`config.mk`:
```
export PLATFORM = ihp-sg13g2
export DESIGN_NAME = loba_mult_pipe
export DESIGN_NICKNAME = d
export VERILOG_FILES = /design/src/rtl/loba_pkg.sv /design/src/rtl/loba_lob_pos.sv /design/src/rtl/loba_mult_pipe.sv
export SDC_FILE = /design/constraint.sdc
export NUM_CORES = 1
export LEC_CHECK = 0
export CELL_PAD_IN_SITES_DETAIL_PLACEMENT = 0
export CELL_PAD_IN_SITES_GLOBAL_PLACEMENT = 1
export CORE_AREA = 18 18 163 166
export CTS_BUF_LIST = sg13g2_buf_4 sg13g2_buf_8
export DETAILED_ROUTE_END_ITERATION = 10
export DIE_AREA = 0 0 181 184
export DONT_BUFFER_PORTS = 1
export PLACE_DENSITY_LB_ADDON = 0.1
export REMOVE_ABC_BUFFERS = 1
export SETUP_SLACK_MARGIN = 0.1
export SLEW_MARGIN = 20
export SYNTH_ARGS = -nofsm -noshare
export SYNTH_HDL_FRONTEND = slang
export SYNTH_SLANG_ARGS = --single-unit
```
`constraint.sdc`:
```
create_clock -name clk -period 2.8 [get_ports clk]
set_clock_uncertainty 0.1 [all_clocks]
set_input_delay 0.28 -clock clk [delete_from_list [all_inputs] [get_ports clk]]
set_output_delay 0.28 -clock clk [all_outputs]
set_load 0.02 [all_outputs]
```
`src/rtl/loba_pkg.sv`:
```
// Shared defaults and helpers for the leading-one-bit truncating multiplier.
// The helper computes the truncation shift from a leading-one position.
package loba_pkg;

  localparam int W_DEF  = 16;
  localparam int P_DEF  = 4;
  localparam int SW_DEF = $clog2(W_DEF);
  localparam int PW_DEF = 2 * W_DEF;

  // Number of low bits dropped so that exactly p bits remain from the leading one down.
  function automatic int unsigned lob_shift(input int unsigned k, input int unsigned p);
    return (k + 1 > p) ? (k + 1 - p) : 0;
  endfunction

endpackage

```
`src/rtl/loba_lob_pos.sv`:
```
// Combinational priority encoder: index of the highest set bit plus a nonzero flag.
// An all-zero input reports position 0 with nz=0.
module loba_lob_pos #(
  parameter int W  = 16,
  parameter int SW = 4
) (
  input  logic [W-1:0]  x,
  output logic [SW-1:0] pos,
  output logic          nz
);

  always_comb begin
    pos = '0;
    for (int i = 0; i < W; i++) begin
      if (x[i]) pos = SW'(i);
    end
  end

  assign nz = |x;

endmodule

```
`src/rtl/loba_mult_pipe.sv`:
```
// Three-stage approximate unsigned multiplier: each operand is truncated to P bits
// below its leading one, the mantissas are multiplied exactly and shifted back up.
module loba_mult_pipe
  import loba_pkg::*;
#(
  parameter int W = W_DEF,
  parameter int P = P_DEF
) (
  input  logic           clk,
  input  logic           rst_n,
  input  logic           in_valid,
  output logic           in_ready,
  input  logic [W-1:0]   in_a,
  input  logic [W-1:0]   in_b,
  output logic           out_valid,
  input  logic           out_ready,
  output logic [2*W-1:0] out_product,
  output logic           out_zero
);

  localparam int SW = (W > 1) ? $clog2(W) : 1;
  localparam int PW = 2 * W;

  logic          advance;
  logic          in_fire;

  logic [SW-1:0] ka_c, kb_c;
  logic          nza_c, nzb_c;
  logic [SW-1:0] sa_c, sb_c;

  logic          v1;
  logic [W-1:0]  a1, b1;
  logic [SW-1:0] ka1, kb1;
  logic [SW-1:0] sa1, sb1;

  logic          v2;
  logic [P-1:0]  ah2, bh2;
  logic [SW:0]   ssum2;
  logic          zero2;

  logic [P-1:0]  ah_c, bh_c;
  logic [SW:0]   ssum_c;
  logic          zero_c;
  logic [PW-1:0] prod_c;

  // Whole pipeline moves as one unit whenever the output slot is free or being drained.
  assign advance  = !out_valid || out_ready;
  assign in_ready = advance;
  assign in_fire  = in_valid && advance;

  loba_lob_pos #(.W(W), .SW(SW)) u_lob_a (.x(in_a), .pos(ka_c), .nz(nza_c));
  loba_lob_pos #(.W(W), .SW(SW)) u_lob_b (.x(in_b), .pos(kb_c), .nz(nzb_c));

  assign sa_c = nza_c ? SW'(lob_shift(32'(ka_c), P)) : '0;
  assign sb_c = nzb_c ? SW'(lob_shift(32'(kb_c), P)) : '0;

  always_ff @(posedge clk or negedge rst_n) begin
    if (!rst_n) begin
      v1  <= 1'b0;
      a1  <= '0;
      b1  <= '0;
      ka1 <= '0;
      kb1 <= '0;
      sa1 <= '0;
      sb1 <= '0;
    end else if (advance) begin
      v1 <= in_valid;
      if (in_valid) begin
        a1  <= in_a;
        b1  <= in_b;
        ka1 <= ka_c;
        kb1 <= kb_c;
        sa1 <= sa_c;
        sb1 <= sb_c;
      end
    end
  end

  // k=0 is ambiguous between x=1 and x=0, so bit 0 settles it.
  always_comb begin
    ah_c   = P'(a1 >> sa1);
    bh_c   = P'(b1 >> sb1);
    ssum_c = (SW+1)'(sa1) + (SW+1)'(sb1);
    zero_c = ((ka1 == '0) && !a1[0]) || ((kb1 == '0) && !b1[0]);
  end

  always_ff @(posedge clk or negedge rst_n) begin
    if (!rst_n) begin
      v2    <= 1'b0;
      ah2   <= '0;
      bh2   <= '0;
      ssum2 <= '0;
      zero2 <= 1'b0;
    end else if (advance) begin
      v2 <= v1;
      if (v1) begin
        ah2   <= ah_c;
        bh2   <= bh_c;
        ssum2 <= ssum_c;
        zero2 <= zero_c;
      end
    end
  end

  // Mantissa product fits in 2P bits; shift of at most 2(W-P) keeps it within 2W.
  always_comb begin
    prod_c = (PW'(ah2) * PW'(bh2)) << ssum2;
  end

  always_ff @(posedge clk or negedge rst_n) begin
    if (!rst_n) begin
      out_valid   <= 1'b0;
      out_product <= '0;
      out_zero    <= 1'b0;
    end else if (advance) begin
      out_valid <= v2;
      if (v2) begin
        out_product <= zero2 ? '0 : prod_c;
        out_zero    <= zero2;
      end
    end
  end

endmodule

```
## Yosys cells after proc, flatten, opt, wreduce, memory -nomap -nowiden

Index checks and enable logic that the tools add are counted.

| cells by class | value |
|---|---|
| add/sub/neg operators | 5 |
| $mul | 1 |
| $lt $le $gt $ge | 2 |
| shift-type cells | 3 |
| muxes and demuxes | 35 |
| reduce and logical (&&, ||, !) cells | 14 |

Operators by type and width:

| kind | count |
|---|---|
| 4-bit 2-to-1 mux | 20 |
| 32-bit 2-to-1 mux | 1 |
| 16-bit OR reduction | 2 |
| 8-bit by 5-bit << shifter with 32-bit output | 1 |
| 16-bit by 4-bit right shift with 4-bit output | 2 |
| 3-bit 2-to-1 mux | 8 |
| 4-bit by 1-bit adder with 5-bit output, second input constant | 2 |
| 5-bit by 3-bit > comparator with 1-bit output, second input constant | 2 |
| 4-bit zero test | 2 |
| 4-bit by 4-bit multiplier with 8-bit output | 1 |
| 2-bit 2-to-1 mux | 4 |
| 4-bit by 3-bit subtractor with 4-bit output, second input constant | 2 |
| 2-bit AND reduction | 3 |
| 4-bit by 4-bit adder with 5-bit output | 1 |
| 1-bit zero test | 3 |
| 1-bit logical AND | 2 |
| 1-bit logical OR | 2 |
| 1-bit 2-to-1 mux | 2 |

| storage, ports and cells | value |
|---|---|
| bits in registers | 98 |

## Depth between registers and ports, before layout

Gate-level depths: netlist of run 1.

| logic depth | value |
|---|---|
| word-level depth | 19 |
| depth in mapped cells | 13 |
| depth with buffers taken out | 9 |

## Cells and area by module

Synthesis of run 1 repeated with hierarchy kept, for this count alone.

| second synthesis, totals | value |
|---|---|
| cells, all modules | 725 |
| area total of the unflattened synthesis | 11765.3 um2 |

By module, submodules not included:

| module | instances | cells each | area each (um2) | sequential area each (um2) |
|---|---|---|---|---|
| loba_mult_pipe | 1 | 667 | 11199.2 | 4800.9 |
| loba_lob_pos | 2 | 29 | 283.0 | 0.0 |

## Worst setup path after synthesis of run 1

Ideal clock, no wire load.

| path | value |
|---|---|
| path type | reg2reg |
| start | reg bh2[2] |
| end | reg out_product[23] |
| setup time | 0.119 ns |
| arrival time | 1.566 ns |
| data required time | 2.581 ns |
| setup slack | 1.015 ns |
| stages on the path, launching flop included | 14 |
| buffers on the path | 4 |
| path through | dfrbpq_1 > buf_16 > buf_16 > and4_1 > a22oi_1 > o21ai_1 > buf_4 > a21o_1 > nand3b_1 > and3_1 > buf_2 > a221oi_1 > a22oi_1 > a21o_1 |

| on the way | value |
|---|---|
| cells in the longest elaborated chain, start to end | 3 |

Ends and longest elaborated chain:

| what | line | source |
|---|---|---|
| start, declared | loba_mult_pipe.sv:37 | `logic [P-1:0] ah2, bh2;` |
| start signal, assigned | loba_mult_pipe.sv:98 | `bh2 <= bh_c;` |
| 4-bit by 4-bit multiplier with 8-bit output | loba_mult_pipe.sv:107 | `prod_c = (PW'(ah2) * PW'(bh2)) << ssum2;` |
| 8-bit by 5-bit << shifter with 32-bit output | loba_mult_pipe.sv:107 |  |
| 32-bit 2-to-1 mux | loba_mult_pipe.sv:118 | `out_product <= zero2 ? '0 : prod_c;` |
| end signal, assigned | loba_mult_pipe.sv:118 |  |
| end, declared | loba_mult_pipe.sv:17 | `output logic [2*W-1:0] out_product,` |

Every way passes these cells.
A chain may end at the register's enable or synchronous reset.

## Worst setup path in the final report of run 1

| path | value |
|---|---|
| start | reg ah2[0] |
| end | reg out_product[23] |

| on the way | value |
|---|---|
| cells in the longest elaborated chain, start to end | 3 |

Ends and longest elaborated chain:

| what | line | source |
|---|---|---|
| start, declared | loba_mult_pipe.sv:37 |  |
| start signal, assigned | loba_mult_pipe.sv:97 | `ah2 <= ah_c;` |
| 4-bit by 4-bit multiplier with 8-bit output | loba_mult_pipe.sv:107 |  |
| 8-bit by 5-bit << shifter with 32-bit output | loba_mult_pipe.sv:107 |  |
| 32-bit 2-to-1 mux | loba_mult_pipe.sv:118 |  |

Every way passes these cells.

==> results of run 1 <==
what timing repair did:
action,CTS,global route
setup buffers,0,7
endpoints found under the setup margin,0,9
gates resized for setup,0,0
critical path, delay by kind of cell (launching register included):
family / cells / cell delay [ns]
AO/OA/AOI/OAI: 8 / 1.22
buffers and inverters: 5 / 0.67
flip-flops: 1 / 0.22
AND/OR/NAND/NOR: 1 / 0.14
stage by stage:
step	power [mW]	std cells	setup WS, ns	utilization [%]	area, um^2
floorplan	4.09	666	0.571	-	10900
global placement	4.55	712	0.475	54.3	11300
detailed placement	4.60	712	0.291	54.3	11300
CTS	5.44	743	0.265	56.6	11800
global route	5.74	750	0.160	56.9	11800
finish	5.44	750	0.343	56.9	11800
per-layer routing:
metal,vias up,wire (um)
Metal4,0,806
Metal5,-,0
Metal3,141,9240
Metal2,2518,11500
Metal1,2689,-
sequential cells by signal, summed over array words and instances, names as in the netlist:
register	flops
a1	16
ah2	4
b1	16
bh2	4
ka1	4
kb1	4
out_product	32
out_valid	1
out_zero	1
sa1	4
sb1	4
ssum2	5
v1	1
v2	1
zero2	1
how the worst min path moves through the flow:
stage,start,endpoint,cells past startpoint
after floorplan,kb1[3]$_DFFE_PN0P_,kb1[3]$_DFFE_PN0P_,2
after global placement,kb1[3]$_DFFE_PN0P_,kb1[3]$_DFFE_PN0P_,2
after detailed placement,kb1[3]$_DFFE_PN0P_,kb1[3]$_DFFE_PN0P_,2
after CTS,in_a[0],a1[0]$_DFFE_PN0P_,2
after global routing,rst_n,b1[7]$_DFFE_PN0P_,0
final,rst_n,b1[7]$_DFFE_PN0P_,0
synth_stat cells:
cell type / count
a21oi_2: 1
nand2_2: 4
a22oi_1: 36
xor2_1: 6
buf_2: 7
a221oi_1: 12
or2_1: 6
nor3_1: 19
nand2_1: 87
buf_8: 5
nor4_2: 1
buf_4: 8
or4_2: 1
xnor2_1: 12
and2_1: 19
a21o_1: 17
and3_1: 7
nor2_1: 49
a21o_2: 2
mux2_1: 62
and4_1: 4
or4_1: 1
buf_16: 2
dfrbpq_1: 98
a21oi_1: 33
nor4_1: 11
mux4_1: 12
nand3b_1: 6
or2_2: 2
nor3_2: 2
nor2b_1: 9
nand2b_1: 9
o21ai_1: 85
inv_1: 39
or3_1: 1
buf_1: 35
nand4_1: 7
nand3_1: 6
cells by family (layout without fill, tap and decap cells):
family	after synthesis	in the layout	synth area share, %
DFF	98	98	41.5
AOI/OAI and AO/OA	186	186	16.4
buffers and inverters	96	123	7.38
muxes	74	74	13.7
and+or+nand+nor	251	251	18.9
xor gates and xnor gates	18	18	2.26
area by class of cell:
cell class	instances	area, um^2	share of cell area, %
Multi-Input combinational cell	529	5930	50.2
Inverter	39	212	1.80
Clock buffer	17	401	3.40
Timing Repair Buffer	53	390	3.30
Clock inverter	14	76.2	0.645
Sequential cell	98	4800	40.7
placed cells by master (no fill, tap or decap):
cell type  netlist  layout
or4_2            1       1
dfrbpq_1        98      98
nand2_2          4       4
nand3_1          6       6
nand2_1         87      87
or4_1            1       1
buf_8            5      17
a21oi_2          1       1
and4_1           4       4
a22oi_1         36      36
a21o_1          17      17
nor3_1          19      19
nor2b_1          9       9
xnor2_1         12      12
nor2_1          49      49
mux2_1          62      62
o21ai_1         85      85
buf_1           35      50
nor4_2           1       1
nor4_1          11      11
xor2_1           6       6
mux4_1          12      12
or3_1            1       1
a21oi_1         33      33
or2_1            6       6
and2_1          19      19
or2_2            2       2
a221oi_1        12      12
and3_1           7       7
buf_2            7       3
nand4_1          7       7
nand2b_1         9       9
inv_1           39      53
nand3b_1         6       6
nor3_2           2       2
a21o_2           2       2
power by group through the flow:
| stage | Clock (mW) | Sequential (mW) | Combinational (mW) |
|---|---|---|---|
| global placement | 0 | 2.81 | 1.75 |
| CTS | 0.853 | 2.80 | 1.79 |
| finish | 0.834 | 2.79 | 1.82 |
| global route | 0.904 | 2.84 | 2.00 |
| detailed placement | 0 | 2.82 | 1.78 |
| floorplan | 0 | 2.81 | 1.28 |
==> results.yml, run 1 <==
finish:
  fillCellCount: 1169
  nNetsFinal: 774
  n_antenna_cell: 0
  area_delta_synth_final_pct: 1.94
  final_layout_size_suffix_gt1_share_pct: 4.40
power:
  peakVddDrop_mv: 7.68
  clkPwrFrac_pct: 15.3
  p_comb_share_pct: 33.4
  p_sw_mw: 1.74
  p_int_mw: 3.69
  pwr-share-seq_pct: 51.3
  p_leak_nw: 610
  powerDensity_nw_per_um2: 461
  switching_share_pct: 32.1
clock_tree:
  cts.sinks: 98
  cts_tree: "done"
  hold_buffers: 0
  clkTransAtPathRegs_ns: 0.03
  cts_root_buffer: "buf_8"
  clk_path_buf_depth: 2
  cts_buffers: 17
  htree_levels: 4
  clk_latency_ns: 0.23
timing:
  rsz0062_at_grt: "no"
  setup_viol: 0
  drv_fanout: 1
  fin_setup_tns_ns: 0
  period_share_pct: 87.8
  finalHoldViolCount: 0
  drv_slew: 0
  fmax_mhz: 407
  whs_ns: 0.0511
  maxSlewHeadroom_pct: 86.1
  tightestPinTransition_ns: 0.349
  finalCriticalPeriod_ns: 2.46
worst_setup_path:
  cp_data_arrival_time_ns: 2.48
  cp_max_fo: 8
  max_stage_delay_ns: 0.22
  cp_common_cell: "buf_1"
  worstPathCellList: "buf_1, buf_1, a22oi_1, a22oi_1, o21ai_1, buf_1, a221oi_1, o21ai_1, buf_2, buf_1, and3_1, a221oi_1, a22oi_1, a21o_1"
  crit-reg2reg-launch: "ah2[0]$_DFFE_PN0P_"
  start_kind: "flop"
  end_kind: "flop"
  crit_required_ns: 2.82
  rr_worst_depth: 14
  cp_slowest_cell: "dfrbpq_1"
  r2r_end: "out_product[23]$_DFFE_PN0P_"
  critPathCapture: "out_product[23]$_DFFE_PN0P_"
  path_class: "flop to flop"
  startpoint: "ah2[0]$_DFFE_PN0P_"
  rrSetupSlack_ns: 0.34
grt:
  use_metal3_pct: 12.9
  grt_pass1_vias: 5136
  overflow: 0
  grt_use_metal2_pct: 22.7
  grt_max_degree: 99
  antenna_found_initial: 0
  use_metal4_pct: 0.246
  grt.total_usage_pct: 8.64
  grt_pass1_wl_um: 34100
  top_usage_layer: "Metal2"
detailed_routing:
  via_per_inst: 7.13
  final_antenna_net_count: 0
  drt_first_iter_violations: 333
  wl_per_cell_um: 28.8
  wirelength_um: 21600
  remaining_drc_errors: 0
  vias: 5348
  first_pass_iters: 4
synthesis:
  syn_inst: 723
  yosysTopAreaCellShare_pct: 41.5
  ys_ff_latch: 98
  synth_top_area_cell: "dfrbpq_1"
  yosysWarnings: 1
  yosys-top-cells-area: "dfrbpq_1 41%, mux2_1 9.7%, o21ai_1 6.7%"
  syn_area_um2: 11600
  synth_cell_types: 38
  ys_seq_area_share_pct: 41.5
  synth_area_per_cell_um2: 16.0
placement:
  post-dp-hpwl_um: 16700
  gp_congestion: 0.509
  port-buffer-count: 0
die:
  coreArea_um2: 20800
  std_cell_rows: 38
  die_y_um: 184
  start_util_pct: 55.8
  fp.dieW_um: 181
  tap_cells: 0
  ios: 71
  die-area_um2: 33300
run:
  maxCapViolCount: 0
outcome:
  status: "finished with violations"
  violations: "max-fanout violations"
hold_path:
  hp-class: "primary input to asynchronous set/reset pin"
No activity file was read; power rests on OpenSTA's default activity.
==> run 2, diff against run 1 <==
--- a/config.mk
+++ b/config.mk
@@ -7,10 +7,10 @@
 export LEC_CHECK = 0
 export CELL_PAD_IN_SITES_DETAIL_PLACEMENT = 0
 export CELL_PAD_IN_SITES_GLOBAL_PLACEMENT = 1
-export CORE_AREA = 18 18 163 166
+export CORE_AREA = 18 18 177 164
 export CTS_BUF_LIST = sg13g2_buf_4 sg13g2_buf_8
 export DETAILED_ROUTE_END_ITERATION = 10
-export DIE_AREA = 0 0 181 184
+export DIE_AREA = 0 0 195 182
 export DONT_BUFFER_PORTS = 1
 export PLACE_DENSITY_LB_ADDON = 0.1
 export REMOVE_ABC_BUFFERS = 1
@@ -19,3 +19,4 @@
 export SYNTH_ARGS = -nofsm -noshare
 export SYNTH_HDL_FRONTEND = slang
 export SYNTH_SLANG_ARGS = --single-unit
+export TNS_END_PERCENT = 10
==> constraint.sdc (replaced) <==
create_clock -name clk -period 2.29 [get_ports clk]
set_clock_uncertainty 0.1 [all_clocks]
set_input_delay 0.229 -clock clk [delete_from_list [all_inputs] [get_ports clk]]
set_output_delay 0.229 -clock clk [all_outputs]
set_load 0.02 [all_outputs]
==> run 2 against run 1 <==
  * The run still ends with max-fanout violations unresolved
  * Core utilization shrank 3.3 points
  * Register-to-register slack worse by 0.16 ns
  * Cell count increased by 3.7%
  * Power rose by 24%
  * Setup slack worse by 0.16 ns
  * Clock power is 20% higher
  * Final area grew 3.2%
  * Non-clock buffer count grew 28
  * Critical path depth down 2
  * Via count rose by 0.22%
  * Combinational power rose by 28%
  * Highest routed layer is now Metal5
==> results.yml, run 2 (synthesized netlist as in run 1, its figures left out) <==
outcome:
  status: "finished with violations"
  violations: "max-fanout violations"
finish:
  top_register: "out_product"
  seq_area_um2: 4800
  final_common_cell: "dfrbpq_1"
  area_delta_synth_final_pct: 5.25
  n_antenna_cell: 0
  stdcell_count: 778
  final_layout_size_suffix_gt1_share_pct: 6.56
  multi_input_area_um2: 5960
  final_area_um2: 12200
  final_cell_mix: "98 x dfrbpq_1, 86 x nand2_1, 85 x o21ai_1"
  fillCellCount: 1323
  reg.largest.list: "out_product (32), a1 (16), b1 (16)"
  nNetsFinal: 802
  largest_reg_flops: 32
grt:
  grt_pass1_vias: 5396
  grt.total_usage_pct: 8.30
  grt_max_degree: 99
  antenna_found_initial: 0
  grt_pass1_wl_um: 35100
  overflow: 0
timing:
  fmax_mhz: 475
  setup_viol: 0
  rsz0062_at_grt: "yes"
  drv_slew: 0
  period_share_pct: 91.9
  setup_slack_ns: 0.185
  tightestPinTransition_ns: 0.349
  drv_fanout: 1
  fin_setup_tns_ns: 0
  finalCriticalPeriod_ns: 2.11
  finalHoldViolCount: 0
  maxSlewHeadroom_pct: 86.1
  whs_ns: 0.00403
power:
  p_leak_nw: 713
  powerDensity_nw_per_um2: 553
  peakVddDrop_mv: 7.91
die:
  die-area_um2: 35500
  die_y_um: 182
  fp.dieW_um: 195
  tap_cells: 0
  ios: 71
  coreArea_um2: 22800
  start_util_pct: 50.9
  std_cell_rows: 38
detailed_routing:
  wirelength_um: 21700
  final_antenna_net_count: 0
  first_pass_iters: 4
  wl_per_cell_um: 27.9
  drt_first_iter_violations: 397
  via_per_inst: 6.89
  remaining_drc_errors: 0
  vias: 5360
worst_setup_path:
  rrSetupSlack_ns: 0.18
  crit-reg2reg-launch: "bh2[2]$_DFFE_PN0P_"
  start_kind: "flop"
  path_class: "flop to flop"
  r2r_end: "out_product[16]$_DFFE_PN0P_"
  end_kind: "flop"
  rr_worst_depth: 12
  crit_required_ns: 2.30
  cp_max_fo: 8
  cp_data_arrival_time_ns: 2.12
clock_tree:
  clkTransAtPathRegs_ns: 0.03
  cts_tree: "done"
  clk_path_buf_depth: 2
  cts_buffers: 17
  cts_root_buffer: "buf_8"
  cts.sinks: 98
  htree_levels: 4
  clk_latency_ns: 0.24
placement:
  post-place-ws_ns: 0.118
  port-buffer-count: 0
  place_area_um2: 11400
  placed_cells: 726
  gp_congestion: 0.503
  post-dp-hpwl_um: 16700
run:
  maxCapViolCount: 0
hold_path:
  hp-class: "primary input to asynchronous set/reset pin"
-- run 2: cell types whose count changed in the layout (fill, tap and decap cells not counted), moves of 2 or more --
cell | previous run | this run
buf_2 | 3 | 10
dlygate4sd3_1 | 0 | 11
buf_1 | 50 | 57
buf_4 | 0 | 2
-- run 2: final cells by class --
type | instances | area share (%)
Sequential cell | 98 | 39.4
Inverter | 39 | 1.74
Timing Repair Buffer | 81 | 6.04
Multi-Input combinational cell | 529 | 48.9
Clock buffer | 17 | 3.29
Clock inverter | 14 | 0.625
-- run 2: timing repair --
| item | CTS | global route |
|---|---|---|
| gates resized for setup | 0 | 14 |
| hold buffers | 7 | 4 |
| endpoints found under the hold margin | 7 | 4 |
| endpoints found under the setup margin | 0 | 28 |
| setup buffers | 0 | 10 |
-- run 2: stage by stage --
step / util (%) / total power [mW]
final: 53.6 / 6.74
after global routing: 53.6 / 7.15
after CTS: 52.6 / 6.68
after detailed placement: 50.0 / 5.67
after global placement: 50.0 / 5.63
after floorplan: - / 5.00
-- run 2: report_power, final --
| group | switching, mW | total [mW] | internal (mW) |
|---|---|---|---|
| Combinational | 1.28 | 2.33 | 1.06 |
| Clock | 0.440 | 1.00 | 0.560 |
| Sequential | 0.408 | 3.40 | 3.00 |
-- run 2: per-layer routing --
layer	GRT usage, %	vias to the layer above	routed length [um]
Metal1	-	2746	-
Metal4	0.0251	2	500
Metal3	13.3	104	9720
Metal5	0	-	3
Metal2	20.8	2508	11500
-- run 2: how the worst max path moves through the flow --
stage / start / endpoint / slack (ns) / cells after the start
3_5_place_dp: bh2[3]$_DFFE_PN0P_ / out_product[23]$_DFFE_PN0P_ / 0.12 / 11
3_3_place_gp: ah2[0]$_DFFE_PN0P_ / out_product[23]$_DFFE_PN0P_ / 0.19 / 11
2_1_floorplan: out_ready / sa1[0]$_DFFE_PN0P_ / 0.11 / 6
4_1_cts: bh2[3]$_DFFE_PN0P_ / out_product[23]$_DFFE_PN0P_ / 0.11 / 11
6_report: bh2[2]$_DFFE_PN0P_ / out_product[16]$_DFFE_PN0P_ / 0.18 / 12
5_1_grt: bh2[3]$_DFFE_PN0P_ / out_product[16]$_DFFE_PN0P_ / 0.03 / 13
-- run 2: worst max-delay path, cell delays in order, from the launching register on --
cell	delay (ns)
dfrbpq_1	0.20
buf_2	0.13
nand2_2	0.10
xor2_1	0.17
xor2_1	0.21
a221oi_1	0.13
o21ai_1	0.24
buf_1	0.14
a21o_2	0.11
nand4_1	0.10
buf_2	0.12
o21ai_1	0.16
o21ai_1	0.09
==> run 3, diff against run 2 <==
--- a/config.mk
+++ b/config.mk
@@ -7,10 +7,10 @@
 export LEC_CHECK = 0
 export CELL_PAD_IN_SITES_DETAIL_PLACEMENT = 0
 export CELL_PAD_IN_SITES_GLOBAL_PLACEMENT = 1
-export CORE_AREA = 18 18 177 164
+export CORE_AREA = 18 18 246 227
 export CTS_BUF_LIST = sg13g2_buf_4 sg13g2_buf_8
 export DETAILED_ROUTE_END_ITERATION = 10
-export DIE_AREA = 0 0 195 182
+export DIE_AREA = 0 0 264 245
 export DONT_BUFFER_PORTS = 1
 export PLACE_DENSITY_LB_ADDON = 0.1
 export REMOVE_ABC_BUFFERS = 1
==> run 3 against run 2 <==
  * The flow still finishes with violations (max-fanout violations)
  * Clock power up 5%
  * Power rose by 3.9%
  * Sequential power hardly changed
  * Flip-flop and latch count is the same
  * Register-to-register slack improved by 0.07 ns
  * Cell count is 4.0% higher
  * Via count rose by 1.3%
  * Fmax rose by 3.5%
  * Final area rose by 3.7%
  * Die area up 82%
  * Sequential share of layout area fell by 1.4 points
  * Highest routed layer is now Metal4
==> results.yml, run 3 (synthesized netlist as in run 1, its figures left out) <==
outcome:
  status: "finished with violations"
  violations: "max-fanout violations"
die:
  fp.dieW_um: 264
  start_util_pct: 24.5
  ios: 71
  die_y_um: 245
  coreArea_um2: 47300
  die-area_um2: 64700
  std_cell_rows: 55
  tap_cells: 0
grt:
  grt.total_usage_pct: 5.24
  grt_pass1_wl_um: 39500
  overflow: 0
  grt_max_degree: 99
  grt_pass1_vias: 5686
  antenna_found_initial: 0
timing:
  drv_fanout: 1
  maxSlewHeadroom_pct: 85.9
  finalCriticalPeriod_ns: 2.03
  drv_slew: 0
  setup_viol: 0
  whs_ns: 0.000632
  rsz0062_at_grt: "no"
  fin_setup_tns_ns: 0
  fmax_mhz: 492
  finalHoldViolCount: 0
  tightestPinTransition_ns: 0.355
  period_share_pct: 88.8
worst_setup_path:
  cp_max_fo: 8
  r2r_end: "out_product[23]$_DFFE_PN0P_"
  worst-path-buf-inv: 3
  rr_worst_depth: 12
  max_stage_delay_ns: 0.24
  rrSetupSlack_ns: 0.26
  path_class: "flop to flop"
  crit_required_ns: 2.31
  worstPathCellList: "buf_4, buf_1, a22oi_1, nor3_2, nor3_2, a221oi_1, o21ai_1, buf_2, and3_2, a221oi_1, a22oi_1, a21o_1"
  critPathCapture: "out_product[23]$_DFFE_PN0P_"
  cpLargestDelayFamily: "compound AO/OA/AOI/OAI gates"
  crit-reg2reg-launch: "bh2[2]$_DFFE_PN0P_"
  start_kind: "flop"
  cp.depth: 12
  cp_slowest_cell: "a221oi_1"
  startpoint: "bh2[2]$_DFFE_PN0P_"
  cp_data_arrival_time_ns: 2.06
  end_kind: "flop"
detailed_routing:
  remaining_drc_errors: 0
  vias: 5427
  first_pass_iters: 4
  via_per_inst: 6.71
  wl_per_cell_um: 32.2
  final_antenna_net_count: 0
  wirelength_um: 26100
  drt_first_iter_violations: 233
clock_tree:
  clk_path_buf_depth: 2
  clkTransAtPathRegs_ns: 0.04
  htree_levels: 4
  cts.sinks: 98
  clk_latency_ns: 0.24
  cts_root_buffer: "buf_8"
  cts_buffers: 17
  cts_tree: "done"
finish:
  largest_reg_flops: 32
  final_cell_mix: "96 x dfrbpq_1, 87 x nand2_1, 85 x o21ai_1"
  final_layout_size_suffix_gt1_share_pct: 7.05
  top_register: "out_product"
  n_antenna_cell: 0
  final_util_pct: 26.7
  area_delta_synth_final_pct: 9.12
  reg.largest.list: "out_product (32), a1 (16), b1 (16)"
  nNetsFinal: 833
  final_common_cell: "dfrbpq_1"
  final_area_um2: 12600
placement:
  post-dp-hpwl_um: 20000
  place_area_um2: 11400
  gp_congestion: 0.470
  port-buffer-count: 0
hold_path:
  hp-class: "primary input to asynchronous set/reset pin"
power:
  p_leak_nw: 2210
  power_mw: 7.00
  peakVddDrop_mv: 6.80
  powerDensity_nw_per_um2: 554
run:
  maxCapViolCount: 0
## run 3: layout make-up
cell class / instances / area, um^2
Inverter: 39 / 212
Fill cell: 3277 / 34700
Clock buffer: 17 / 401
Multi-Input combinational cell: 529 / 5970
Sequential cell: 98 / 4800
Clock inverter: 14 / 76.2
Timing Repair Buffer: 112 / 1170
## run 3: repair_timing
| action | in CTS | in global routing |
|---|---|---|
| gates resized for setup | 0 | 24 |
| hold endpoints to repair | 23 | 4 |
| hold buffers | 23 | 4 |
| endpoints found under the setup margin | 2 | 29 |
| setup buffers | 2 | 18 |
| pin swaps | 2 | 19 |
## run 3: stage by stage
| step | worst slack [ns] | std cells |
|---|---|---|
| after floorplan | 0.112 | 666 |
| after global placement | 0.0812 | 731 |
| after detailed placement | 0.0721 | 731 |
| after CTS | 0.117 | 787 |
| after global routing | 0.108 | 809 |
| final | 0.256 | 809 |
## run 3: worst reg2reg max path, delay by kind of cell (launching register included)
family	cells	stage delay [ns]
compound gates	6	0.97
buf+inv	3	0.34
flops	1	0.20
simple gates	3	0.33
## run 3: worst min path at each step
stage / end / slack, ns
after floorplan: kb1[3]$_DFFE_PN0P_ / 0.16
after global placement: kb1[3]$_DFFE_PN0P_ / 0.17
after detailed placement: kb1[3]$_DFFE_PN0P_ / 0.18
after CTS: b1[3]$_DFFE_PN0P_ / 0.0007
after global routing: a1[8]$_DFFE_PN0P_ / 0.006
final: b1[9]$_DFFE_PN0P_ / 0.0006
## run 3: power by group
group	switching, mW	total (mW)	internal (mW)
clock	0.490	1.05	0.561
sequential	0.417	3.41	3.00
combinational	1.37	2.53	1.16
total	2.28	7.00	4.72
## run 3: routing by layer
layer   routed length (um)  global-route usage (%)
Metal4                 321                       0
Metal5                   0                       0
Metal2               13800                    12.5
Metal3               11900                    8.77
